### src/rtl/crc_stream_engine.sv
// rtl/crc_stream_engine.sv - framed streaming CRC engine with result hold and error pulses
module crc_stream_engine #(
  parameter int          p_len     = 32,
  parameter int          p_width   = 8,
  parameter logic [31:0] p_polynom = 32'h04C11DB7,
  parameter logic [31:0] p_init    = 32'hFFFFFFFF,
  parameter logic [31:0] p_xorout  = 32'hFFFFFFFF,
  parameter int          p_refin   = 1,
  parameter int          p_refout  = 1
) (
  input  logic               clk,
  input  logic               rst,
  input  logic               in_valid,
  output logic               in_ready,
  input  logic [p_width-1:0] in_data,
  input  logic               in_sof,
  input  logic               in_eof,
  output logic               out_valid,
  input  logic               out_ready,
  output logic [p_len-1:0]   out_crc,
  output logic [15:0]        out_len,
  output logic               err_abort,
  output logic               err_orphan
);

  localparam int               c_bytes = p_width / 8;
  localparam logic [p_len-1:0] c_poly  = p_polynom[p_len-1:0];
  localparam logic [p_len-1:0] c_init  = p_init[p_len-1:0];
  localparam logic [p_len-1:0] c_xor   = p_xorout[p_len-1:0];
  localparam logic [16:0]      c_step  = 17'(c_bytes);

  typedef enum logic [1:0] {IDLE, ACTIVE, HOLD} state_t;

  state_t           state;
  logic [p_len-1:0] crc;
  logic [15:0]      len;

  logic             accept;
  logic             restart;
  logic [p_len-1:0] crc_start;
  logic [p_len-1:0] crc_cont;
  logic [p_len-1:0] beat_crc;
  logic [16:0]      len_sum;
  logic [15:0]      beat_len;

  // Bit-serial CRC unrolled over every byte of the beat; byte 0 first,
  // bits LSB first when input reflection is enabled, MSB first otherwise.
  function automatic logic [p_len-1:0] crc_update(input logic [p_len-1:0] c,
                                                  input logic [p_width-1:0] d);
    logic [p_len-1:0] r;
    logic             b;
    r = c;
    for (int i = 0; i < c_bytes; i++) begin
      for (int j = 0; j < 8; j++) begin
        b = (p_refin != 0) ? d[8*i + j] : d[8*i + 7 - j];
        if (r[p_len-1] ^ b) r = {r[p_len-2:0], 1'b0} ^ c_poly;
        else                r = {r[p_len-2:0], 1'b0};
      end
    end
    return r;
  endfunction

  function automatic logic [p_len-1:0] reflect(input logic [p_len-1:0] c);
    logic [p_len-1:0] r;
    for (int i = 0; i < p_len; i++) r[i] = c[p_len-1-i];
    return r;
  endfunction

  function automatic logic [p_len-1:0] finalize(input logic [p_len-1:0] c);
    return ((p_refout != 0) ? reflect(c) : c) ^ c_xor;
  endfunction

  // A beat starts a fresh frame in IDLE or whenever sof is set (abort restart).
  always_comb begin
    accept    = in_valid && in_ready;
    restart   = (state == IDLE) || in_sof;
    crc_start = crc_update(c_init, in_data);
    crc_cont  = crc_update(crc, in_data);
    beat_crc  = restart ? crc_start : crc_cont;
    len_sum   = {1'b0, len} + c_step;
    beat_len  = restart ? c_step[15:0] : (len_sum[16] ? 16'hFFFF : len_sum[15:0]);
  end

  // Frame FSM with registered handshake, result and error pulse outputs.
  always_ff @(posedge clk) begin
    if (rst) begin
      state      <= IDLE;
      crc        <= c_init;
      len        <= 16'd0;
      in_ready   <= 1'b1;
      out_valid  <= 1'b0;
      out_crc    <= '0;
      out_len    <= 16'd0;
      err_abort  <= 1'b0;
      err_orphan <= 1'b0;
    end else begin
      err_abort  <= 1'b0;
      err_orphan <= 1'b0;
      case (state)
        IDLE, ACTIVE: begin
          if (accept) begin
            if (state == IDLE && !in_sof) begin
              err_orphan <= 1'b1;
            end else begin
              err_abort <= (state == ACTIVE) && in_sof;
              crc       <= beat_crc;
              len       <= beat_len;
              if (in_eof) begin
                state     <= HOLD;
                in_ready  <= 1'b0;
                out_valid <= 1'b1;
                out_crc   <= finalize(beat_crc);
                out_len   <= beat_len;
              end else begin
                state <= ACTIVE;
              end
            end
          end
        end
        HOLD: begin
          if (out_ready) begin
            state     <= IDLE;
            in_ready  <= 1'b1;
            out_valid <= 1'b0;
            out_crc   <= '0;
            out_len   <= 16'd0;
          end
        end
        default: begin
          state    <= IDLE;
          in_ready <= 1'b1;
        end
      endcase
    end
  end

endmodule

### config.mk
export PLATFORM = asap7
export DESIGN_NAME = crc_stream_engine
export DESIGN_NICKNAME = d
export VERILOG_FILES = /design/src/rtl/crc_stream_engine.sv
export SDC_FILE = /design/constraint.sdc
export NUM_CORES = 1
export LEC_CHECK = 0
export ABC_AREA = 0
export BUFFER_PORTS_ARGS = -buffer_cell BUFx2_ASAP7_75t_R
export CELL_PAD_IN_SITES_DETAIL_PLACEMENT = 0
export CELL_PAD_IN_SITES_GLOBAL_PLACEMENT = 1
export CORE_MARGIN = 1.5
export CORE_UTILIZATION = 41
export CORNER = TC
export CTS_BUF_LIST = BUFx2_ASAP7_75t_R BUFx4_ASAP7_75t_R BUFx8_ASAP7_75t_R
export CTS_CLUSTER_SIZE = 16
export DETAILED_ROUTE_END_ITERATION = 12
export PLACE_DENSITY = 0.73
export SLEW_MARGIN = 10
export SYNTH_ARGS = -nofsm -noshare
export SYNTH_HDL_FRONTEND = slang
export SYNTH_SLANG_ARGS = --single-unit
### constraint.sdc
# times in ps, capacitances in fF
create_clock -name clk -period 429 [get_ports clk]
set_clock_uncertainty 10 [all_clocks]
set_input_delay 64.35 -clock clk [delete_from_list [all_inputs] [get_ports clk]]
set_output_delay 64.35 -clock clk [all_outputs]
set_load 1 [all_outputs]
==> qor.csv, run 1 <==
metric,value,unit
Critical Path Sink Type,flip-flop,
outcome,"finished, final reports clean",
final cell count without fillers,850,
CTS Buf Count,9,
Die Y,17.96,µm
gr usage total,7.068,%
worst hold path class,primary input to flip-flop,
unrepaired setup endpoints after global routing,false,
Post-Route WL,1.848,mm
# fillers,1109,
"Max FO, Critical Path",10,
drt pass-1 iters,3,
share of post-route cells with drive strength above 1,46.50,%
Placed Cells,834,
Final Setup Violations,0,
I/O Buffers,65,
DRC,0,
minimum clock period,405.9,ps
post-layout util,45.77,%
Power Dens Cells,8042,mW/mm²
max-cap viol count,0,
top_reg_cell synth,DFFHQNx1,
post_cts resized,0,
relative slew slack,38.94,%
largest family of logic cells by synthesized area,XOR/XNOR gates,
core area,217.3,µm²
simple-gate share of the synthesized area,18.98,%
startpoint class of the critical path,flip-flop,
XOR/XNOR Fraction of Synth Area,20.81,%
Multi-input gate area,54.91,µm²
DR iter-0 viols,83,
H-tree depth,3,
Syn Nets,700,
area grow syn2layout,8.424,%
Final nets,751,
Ports,66,
starting density of the core,42.21,%
fmax,2463,MHz
Synth Warn #,1,
Clock Pin Slew Worst Setup and Hold Paths,33,ps
Adder-Cell Fraction of Synth Area,0,%
post-synthesis cell area,91.72,µm²
postcts setup bufs,0,
dpl ws,23.90,ps
worst-case clock buffer depth,2,
Vias/cell,6.759,
M4 Use GR,1.693,%
Sequential Area,29.74,µm²
vias in the first global route,5595,
post-synthesis compound-gate area fraction,20.08,%
DP HPWL,1.425,mm
WP data required,474,ps
first-pass GRT wire length,2.946,mm
grt M2 use,15.49,%
critical path class,flip-flop to flip-flop,
"Slew Viols, Final",0,
fin crit share,94.63,%
CP Data Arrival Time,451,ps
Std-Cell Rows,54,
Sum Neg Setup Slack,0,ps
die width,17.96,µm
CTS tree,built,
Final GP Congestion,0.5549,
GRT busiest layer,M2,
largest net degree at the start of global routing,45,
M3 GRT Util,15.23,%
"Hold Vio Cnt, Final",0,
PnR worst setup slack,23.06,ps
gr ovfl total,0,
syn_area_per_cell,0.1337,µm²
Post-DRT Antenna Nets,0,
vias,5745,
"Seq/Total Area, Yosys",32.43,%
Avg WL per Cell,2.174,µm
Max IR drop VDD,3.005,mV
clock sink count,102,
#FFs+latches synth,102,
# diodes,0,
# hold bufs at CTS,0,
Skew-Pair Late Insertion Delay,69,ps
worst slew pin tran,195.4,ps
"Distinct cells, synth",35,
Root Driver,BUFx4,
"Async S/R FF share, synth",0,%
Leakage,90.74,nW
cells after synthesis,686,
die area,322.5,µm²
## stage by stage
step                hold slack, ps  power, mW  instance area (µm²)
CTS                          5.398     0.8041                99.45
finish                       7.896     0.7998                99.45
global placement             41.86     0.6639                97.74
floorplan                    40.16     0.6287                91.72
detailed placement           42.26     0.6649                97.74
global route                 3.909     0.8251                99.45
## path summary, 6_finish.rpt
path / depth (start not counted) / endpoint / start / slack [ps]
worst max-delay path: 7 / len[8] / len[2] / 23
worst min-delay path: 2 / err_abort / in_sof / 8
worst max register to register: 7 / len[8] / len[2] / 23
worst min register to register: 1 / out_crc[14] / out_crc[14] / 42
## cell families (layout without fill, tap and decap cells)
family,after synthesis,count (layout)
XOR/XNOR,119,119
flip-flops,102,102
AND/OR/NAND/NOR,182,182
buffers and inverters,118,174
AO/OA/AOI/OAI,165,165
## power breakdown
part | total, mW | internal, mW | leakage [nW] | switching (mW)
Clock | 0.147 | 0.0457 | 1.73 | 0.102
Sequential | 0.318 | 0.303 | 22.4 | 0.0149
Combinational | 0.334 | 0.195 | 66.6 | 0.139
Total | 0.800 | 0.544 | 90.7 | 0.255
## per-layer routing
layer	routed length (µm)	vias up
M1	-	2320
M2	758	3179
M3	960	197
M4	81	49
M5	47	0
M6	0	0
M7	0	-
## state kept, by name, summed over array words and instances (netlist names)
register	flops
crc	32
out_valid	1
state	2
err_abort	1
out_len	16
out_crc	32
len	16
in_ready	1
err_orphan	1
## Yosys cell counts (all sizes together) (8+ instances only)
cell | number | area share (%)
AND2 | 74 | 8.1
AND3 | 8 | 0.76
AO21 | 63 | 6.0
BUF | 48 | 4.4
DFFHQN | 102 | 32
INV | 70 | 3.3
NAND2 | 32 | 3.1
NOR2 | 26 | 2.6
OA21 | 27 | 3.0
OAI21 | 16 | 2.0
OAI22 | 45 | 7.2
OR2 | 11 | 1.0
OR3 | 17 | 1.6
OR4 | 8 | 0.92
XNOR2 | 92 | 16
XOR2 | 27 | 4.7
## cell usage in the layout, fill, tap and decap left out, types with 2 or more instances in the layout
cell type	netlist	layout
OR4x2	2	2
OA21x2	27	27
OAI22x1	45	45
NAND2x1	31	31
OR4x1	6	6
OR3x1	17	17
NOR2x1	24	24
INVx1	70	69
OAI21x1	16	16
XNOR2x2	92	92
NOR2x2	2	2
XOR2x2	27	27
DFFHQNx1	102	102
INVx2	0	4
BUFx4	1	9
AND2x4	17	17
OA211x2	3	3
AO32x1	3	3
BUFx3	5	21
BUFx6f	1	2
AND3x1	8	8
AND4x1	3	3
AND2x2	57	57
BUFx2	38	65
INVx4	0	2
AO21x1	63	63
AOI21x1	6	6
OR2x2	11	11
## layout make-up
cell class                 instances  share of cell area [%]
clock inverter                     7                  0.7917
tap                              108                   3.167
multi-input combinational        466                   55.21
clock buffer                       9                  0.9236
sequential                       102                   29.91
timing repair buffer              88                   6.905
inverter                          70                   3.093
## worst max-delay path: stages, from the launching register on
cell      delay, ps
DFFHQNx1         68
OR5x1            62
OR4x2            51
OR4x2            56
OR3x1            65
AND2x4           40
OAI22x1          16
AND2x4           23
(Power assumes the default switching activity.)
==> inputs of run 2 (changes only) <==
--- a/config.mk
+++ b/config.mk
@@ -5,7 +5,7 @@
 export SDC_FILE = /design/constraint.sdc
 export NUM_CORES = 1
 export LEC_CHECK = 0
-export ABC_AREA = 0
+export ABC_AREA = 1
 export BUFFER_PORTS_ARGS = -buffer_cell BUFx2_ASAP7_75t_R
 export CELL_PAD_IN_SITES_DETAIL_PLACEMENT = 0
 export CELL_PAD_IN_SITES_GLOBAL_PLACEMENT = 1
@@ -16,6 +16,7 @@
 export CTS_CLUSTER_SIZE = 16
 export DETAILED_ROUTE_END_ITERATION = 12
 export PLACE_DENSITY = 0.73
+export RECOVER_POWER = 100
 export SLEW_MARGIN = 10
 export SYNTH_ARGS = -nofsm -noshare
 export SYNTH_HDL_FRONTEND = slang
==> qor.csv, run 2 <==
metric,value,unit
Die Y,18.34,µm
RR Endpoint,out_crc[30],
Hold Path Depth,3,
fin crit share,90.65,%
Post-DRT Antenna Nets,0,
Clock Pin Slew Worst Setup and Hold Paths,30,ps
Clock power frac,18.0,%
Power Dens Cells,8862,mW/mm²
top_reg_cell synth,DFFHQNx1,
outcome,"finished, final reports clean",
worst hold path class,primary input to flip-flop,
first-pass GRT wire length,3.062,mm
Pwr Total,0.9161,mW
slowest cell on the critical path,DFFHQNx1,
#FFs+latches synth,102,
H-tree depth,3,
M2 WL,815,µm
"Distinct cells, synth",34,
worst slew pin tran,250.0,ps
Hold Path Sink,err_abort,
Critical Path Sink Type,flip-flop,
Post-Route WL,1.931,mm
"Buf+Inv Stages, Crit Path",3,
vias,6096,
"most common cell after layout, fill and taps aside",DFFHQNx1,
cells after synthesis,757,
biggest registers after layout,"crc: 32 flops, out_crc: 32 flops",
starting density of the core,41.76,%
switching power share of the total,35.88,%
fmax,2571,MHz
logic gate share of total power,46.1,%
worst reg2reg setup slack,40,ps
Avg WL per Cell,2.106,µm
gr usage total,7.036,%
Sw Pwr,0.3287,mW
CP Data Arrival Time,434,ps
syn_area_per_cell,0.1275,µm²
Std-Cell Rows,56,
register share of total power,35.9,%
post-layout util,44.74,%
share of post-route cells with drive strength above 1,42.61,%
Final Setup Violations,0,
I/O Buffers,65,
CP cell instances,INVx3 > AND3x1 > OR3x2 > NOR2x1 > NAND2x1 > INVx3 > NOR2x1 > BUFx3 > AND2x2 > OA21x2,
die area,336.4,µm²
CTS Buf Count,9,
Yosys top cell by area,DFFHQNx1,
Synth Warn #,1,
die width,18.34,µm
Root Driver,BUFx4,
minimum clock period,388.9,ps
largest net degree at the start of global routing,55,
max-cap viol count,0,
Placed Cells,900,
DP HPWL,1.459,mm
Commonest cells post-synth,"102 x DFFHQNx1, 89 x INVx1, 81 x XOR2x2",
# diodes,0,
cell count of the worst reg-to-reg path,10,
"Slew Viols, Final",0,
critical path class,flip-flop to flip-flop,
clock sink count,102,
unrepaired setup endpoints after global routing,false,
DR WL M3,967,µm
worst-case clock buffer depth,2,
Sequential Area,29.74,µm²
Max IR drop VDD,1.965,mV
Final nets,814,
drt pass-1 iters,2,
Ports,66,
"Async S/R FF share, synth",0,%
WP data required,474,ps
worst stage delay on the critical path,88,ps
area grow syn2layout,7.132,%
DR iter-0 viols,77,
FF-to-FF Start,state[1],
gr ovfl total,0,
Syn Nets,771,
vias in the first global route,5764,
CP top delay family,simple AND/OR/NAND/NOR gates,
Leakage,91.70,nW
post-synthesis cell area,96.49,µm²
DRC,0,
post-synth top area share,30.83,%
WL M4,106,µm
"commonest cells after routing, fill and taps aside","102 x DFFHQNx1, 87 x INVx1, 81 x XOR2x2",
core area,231.1,µm²
"Max FO, Critical Path",20,
Skew-Pair Late Insertion Delay,69,ps
relative slew slack,21.88,%
largest cells by area after synthesis,"DFFHQNx1 31%, XOR2x2 13%, OA21x2 7.7%, AOI21x1 6.3%, AND2x2 5.9%",
"Hold Vio Cnt, Final",0,
most frequent cell after synthesis,DFFHQNx1,
# fillers,1197,
hold path start,in_sof,
Final Instance Area,103.4,µm²
"Seq/Total Area, Yosys",30.83,%
Sum Neg Setup Slack,0,ps
startpoint class of the critical path,flip-flop,
final cell count without fillers,917,
Int Pwr,0.5873,mW
Final GP Congestion,0.5694,
CTS tree,built,
Multi-input gate area,58.38,µm²
Post-DP Area,101.8,µm²
Vias/cell,6.648,
==> run 2: area by class of cell <==
type / instances / share of cell area [%]
multi-input combinational: 516 / 56.47
sequential: 102 / 28.77
timing repair buffer: 78 / 5.811
inverter: 93 / 4.048
tap: 112 / 3.159
clock buffer: 12 / 1.396
clock inverter: 4 / 0.3385
==> run 2: power by group through the flow <==
stage               combinational (mW)  sequential (mW)  clock [mW]
floorplan                        0.381            0.339           0
global placement                 0.423            0.341           0
detailed placement               0.424            0.342           0
CTS                              0.426            0.329       0.169
global route                     0.442            0.330       0.177
finish                           0.422            0.329       0.165
==> run 2: routing by layer <==
| metal | up-vias | share of wire, % | global-route usage, % |
|---|---|---|---|
| M3 | 189 | 50 | 14.24 |
| M4 | 52 | 5.5 | 1.924 |
| M1 | 2470 | - | - |
| M7 | - | 0 | 0 |
| M2 | 3385 | 42 | 16.39 |
| M5 | 0 | 2.1 | 1.592 |
| M6 | 0 | 0 | 0 |
==> run 2: how the worst max path moves through the flow <==
stage / from / endpoint / slack (ps) / cells past startpoint
global placement: in_data[3] / out_crc[26] / 65 / 8
global route: state[1] / out_crc[18] / 25 / 10
floorplan: in_data[0] / out_crc[29] / 103 / 8
finish: state[1] / out_crc[30] / 40 / 10
detailed placement: state[1] / out_len[2] / 57 / 9
CTS: state[1] / out_len[2] / 56 / 9
==> run 2: worst reg2reg max path: cells and delay by family (launching register included) <==
family          cells  stage delay [ps]
simple gates        6              170
buf+inv             3               89
flops               1               88
compound gates      1               20
==> run 2: what timing repair did <==
action / in CTS / in global routing
setup buffers: 0 / 0
hold endpoints to repair: 1 / 0
hold buffers: 1 / 0
resized for setup: 0 / 0
==> run 2: kinds of logic (layout without fill, tap and decap cells) <==
kind of cell,count (synthesis),in the layout,synth area share (%)
AO/OA/AOI/OAI,214,214,23.77
XOR/XNOR,106,106,17.75
buffers and inverters,139,187,8.492
flip-flops,102,102,30.83
AND/OR/NAND/NOR,196,196,19.16
==> run 2: metrics by stage <==
stage | setup WS [ps] | hold slack (ps)
after floorplan | 102.8 | 40.15
after global placement | 64.78 | 41.33
after detailed placement | 56.62 | 41.66
after CTS | 55.93 | 16.58
after global routing | 24.55 | 15.02
final | 40.10 | 19.99
==> inputs of run 3 (changes only) <==
--- a/config.mk
+++ b/config.mk
@@ -10,12 +10,13 @@
 export CELL_PAD_IN_SITES_DETAIL_PLACEMENT = 0
 export CELL_PAD_IN_SITES_GLOBAL_PLACEMENT = 1
 export CORE_MARGIN = 1.5
-export CORE_UTILIZATION = 41
+export CORE_UTILIZATION = 49
 export CORNER = TC
 export CTS_BUF_LIST = BUFx2_ASAP7_75t_R BUFx4_ASAP7_75t_R BUFx8_ASAP7_75t_R
 export CTS_CLUSTER_SIZE = 16
 export DETAILED_ROUTE_END_ITERATION = 12
-export PLACE_DENSITY = 0.73
+export MAX_ROUTING_LAYER = M5
+export PLACE_DENSITY = 0.85
 export RECOVER_POWER = 100
 export SLEW_MARGIN = 10
 export SYNTH_ARGS = -nofsm -noshare
==> qor.csv, run 3 (same netlist as run 2, synthesis figures left out) <==
metric,value,unit
M2 WL,745,µm
Critical Path Source,state[1],
vias,6107,
area grow syn2layout,6.800,%
I/O Buffers,65,
Multi-input gate area,58.44,µm²
first-pass GRT wire length,2.925,mm
DRC,0,
Sequential Area,29.74,µm²
startpoint class of the critical path,flip-flop,
critical path class,flip-flop to flip-flop,
fin crit share,92.29,%
CTS tree,built,
Post-Route WL,1.835,mm
Critical Path Sink,out_crc[26],
Final nets,814,
# fillers,1039,
drt pass-1 iters,5,
Hold WS,18.70,ps
WP data required,476,ps
unrepaired setup endpoints after global routing,false,
Leakage,91.72,nW
WL M4,124,µm
Post-DRT Antenna Nets,0,
max-cap viol count,0,
post-layout util,53.51,%
DR iter-0 viols,127,
minimum clock period,395.9,ps
"Hold Vio Cnt, Final",0,
die width,17.03,µm
Final GP Congestion,0.6448,
Vias/cell,6.733,
CP Data Arrival Time,443,ps
die area,290.1,µm²
RR Endpoint,out_crc[26],
Pwr Total,0.9059,mW
Root Driver,BUFx4,
Std-Cell Rows,51,
gr usage total,10.25,%
postcts setup bufs,0,
Skew-Pair Late Insertion Delay,69,ps
outcome,"finished, final reports clean",
vias in the first global route,5818,
worst hold path class,primary input to flip-flop,
Sum Neg Setup Slack,0,ps
post_cts resized,0,
CTS Buf Count,9,
Die Y,17.03,µm
Max IR drop VDD,2.313,mV
"commonest cells after routing, fill and taps aside","102 x DFFHQNx1, 87 x INVx1, 81 x XOR2x2",
H-tree depth,3,
cell count of the worst reg-to-reg path,10,
DP HPWL,1.392,mm
"most common cell after layout, fill and taps aside",DFFHQNx1,
Avg WL per Cell,2.023,µm
Clock Pin Slew Worst Setup and Hold Paths,32,ps
clock sink count,102,
worst slew pin tran,211.8,ps
share of post-route cells with drive strength above 1,42.73,%
Ports,66,
Final Setup Violations,0,
worst reg2reg setup slack,33,ps
starting density of the core,50.10,%
# diodes,0,
FF-to-FF Start,state[1],
fmax,2526,MHz
Power Dens Cells,8791,mW/mm²
"Slew Viols, Final",0,
"Max FO, Critical Path",21,
top layer in use,M5,
core area,192.6,µm²
DR WL M3,896,µm
largest net degree at the start of global routing,47,
gr ovfl total,0,
worst-case clock buffer depth,2,
# hold bufs at CTS,1,
biggest registers after layout,"crc: 32 flops, out_crc: 32 flops",
relative slew slack,33.81,%
Critical Path Sink Type,flip-flop,
[run 3: cell count changes in the layout (fill, tap and decap cells not counted)]
cell    before  now
INVx3        2    5
BUFx8        3    1
INVx2        6    4
BUFx3        7    6
BUFx6f       3    4
INVx5        0    1
NOR2x1      37   36
NOR2x2       0    1
[run 3: cell type report]
class	instances	area share, %
multi-input combinational	516	56.71
timing repair buffer	78	5.886
sequential	102	28.86
clock buffer	10	1.061
clock inverter	6	0.5376
inverter	93	4.061
tap	102	2.886
[run 3: worst max-delay path, stage by stage (launching register included)]
cell	delay, ps
DFFHQNx1	88
INVx3	23
AND3x1	36
OR3x2	24
NOR2x1	29
NAND2x1	31
INVx3	16
NOR2x2	37
BUFx6f	40
AND2x2	29
OA21x2	20
[run 3: routing by layer]
metal,GRT usage [%],up-vias
M7,-,-
M5,2.254,0
M2,18.01,3332
M3,15.92,241
M6,-,0
M1,-,2471
M4,2.102,63
[run 3: through the flow]
stage               setup WS [ps]  instances  instance area [µm²]
floorplan                   102.8        757                96.49
global placement            58.58        890                101.5
detailed placement          48.34        890                101.5
CTS                         47.64        907                103.3
global route                23.13        907                103.1
finish                      33.10        907                103.1
[run 3: report_power, final]
group          total (mW)  internal (mW)  switching, mW
Combinational       0.422          0.206          0.216
Sequential          0.329          0.316         0.0137
Clock               0.155         0.0537          0.101
[run 3: worst min path at each step]
stage,start,endpoint,slack [ps],cells past startpoint
2_1_floorplan,in_ready,in_ready,40,1
3_3_place_gp,in_ready,in_ready,42,1
3_5_place_dp,in_ready,in_ready,43,1
4_1_cts,in_sof,err_abort,17,3
5_1_grt,in_sof,err_abort,15,3
6_report,in_sof,err_abort,19,3
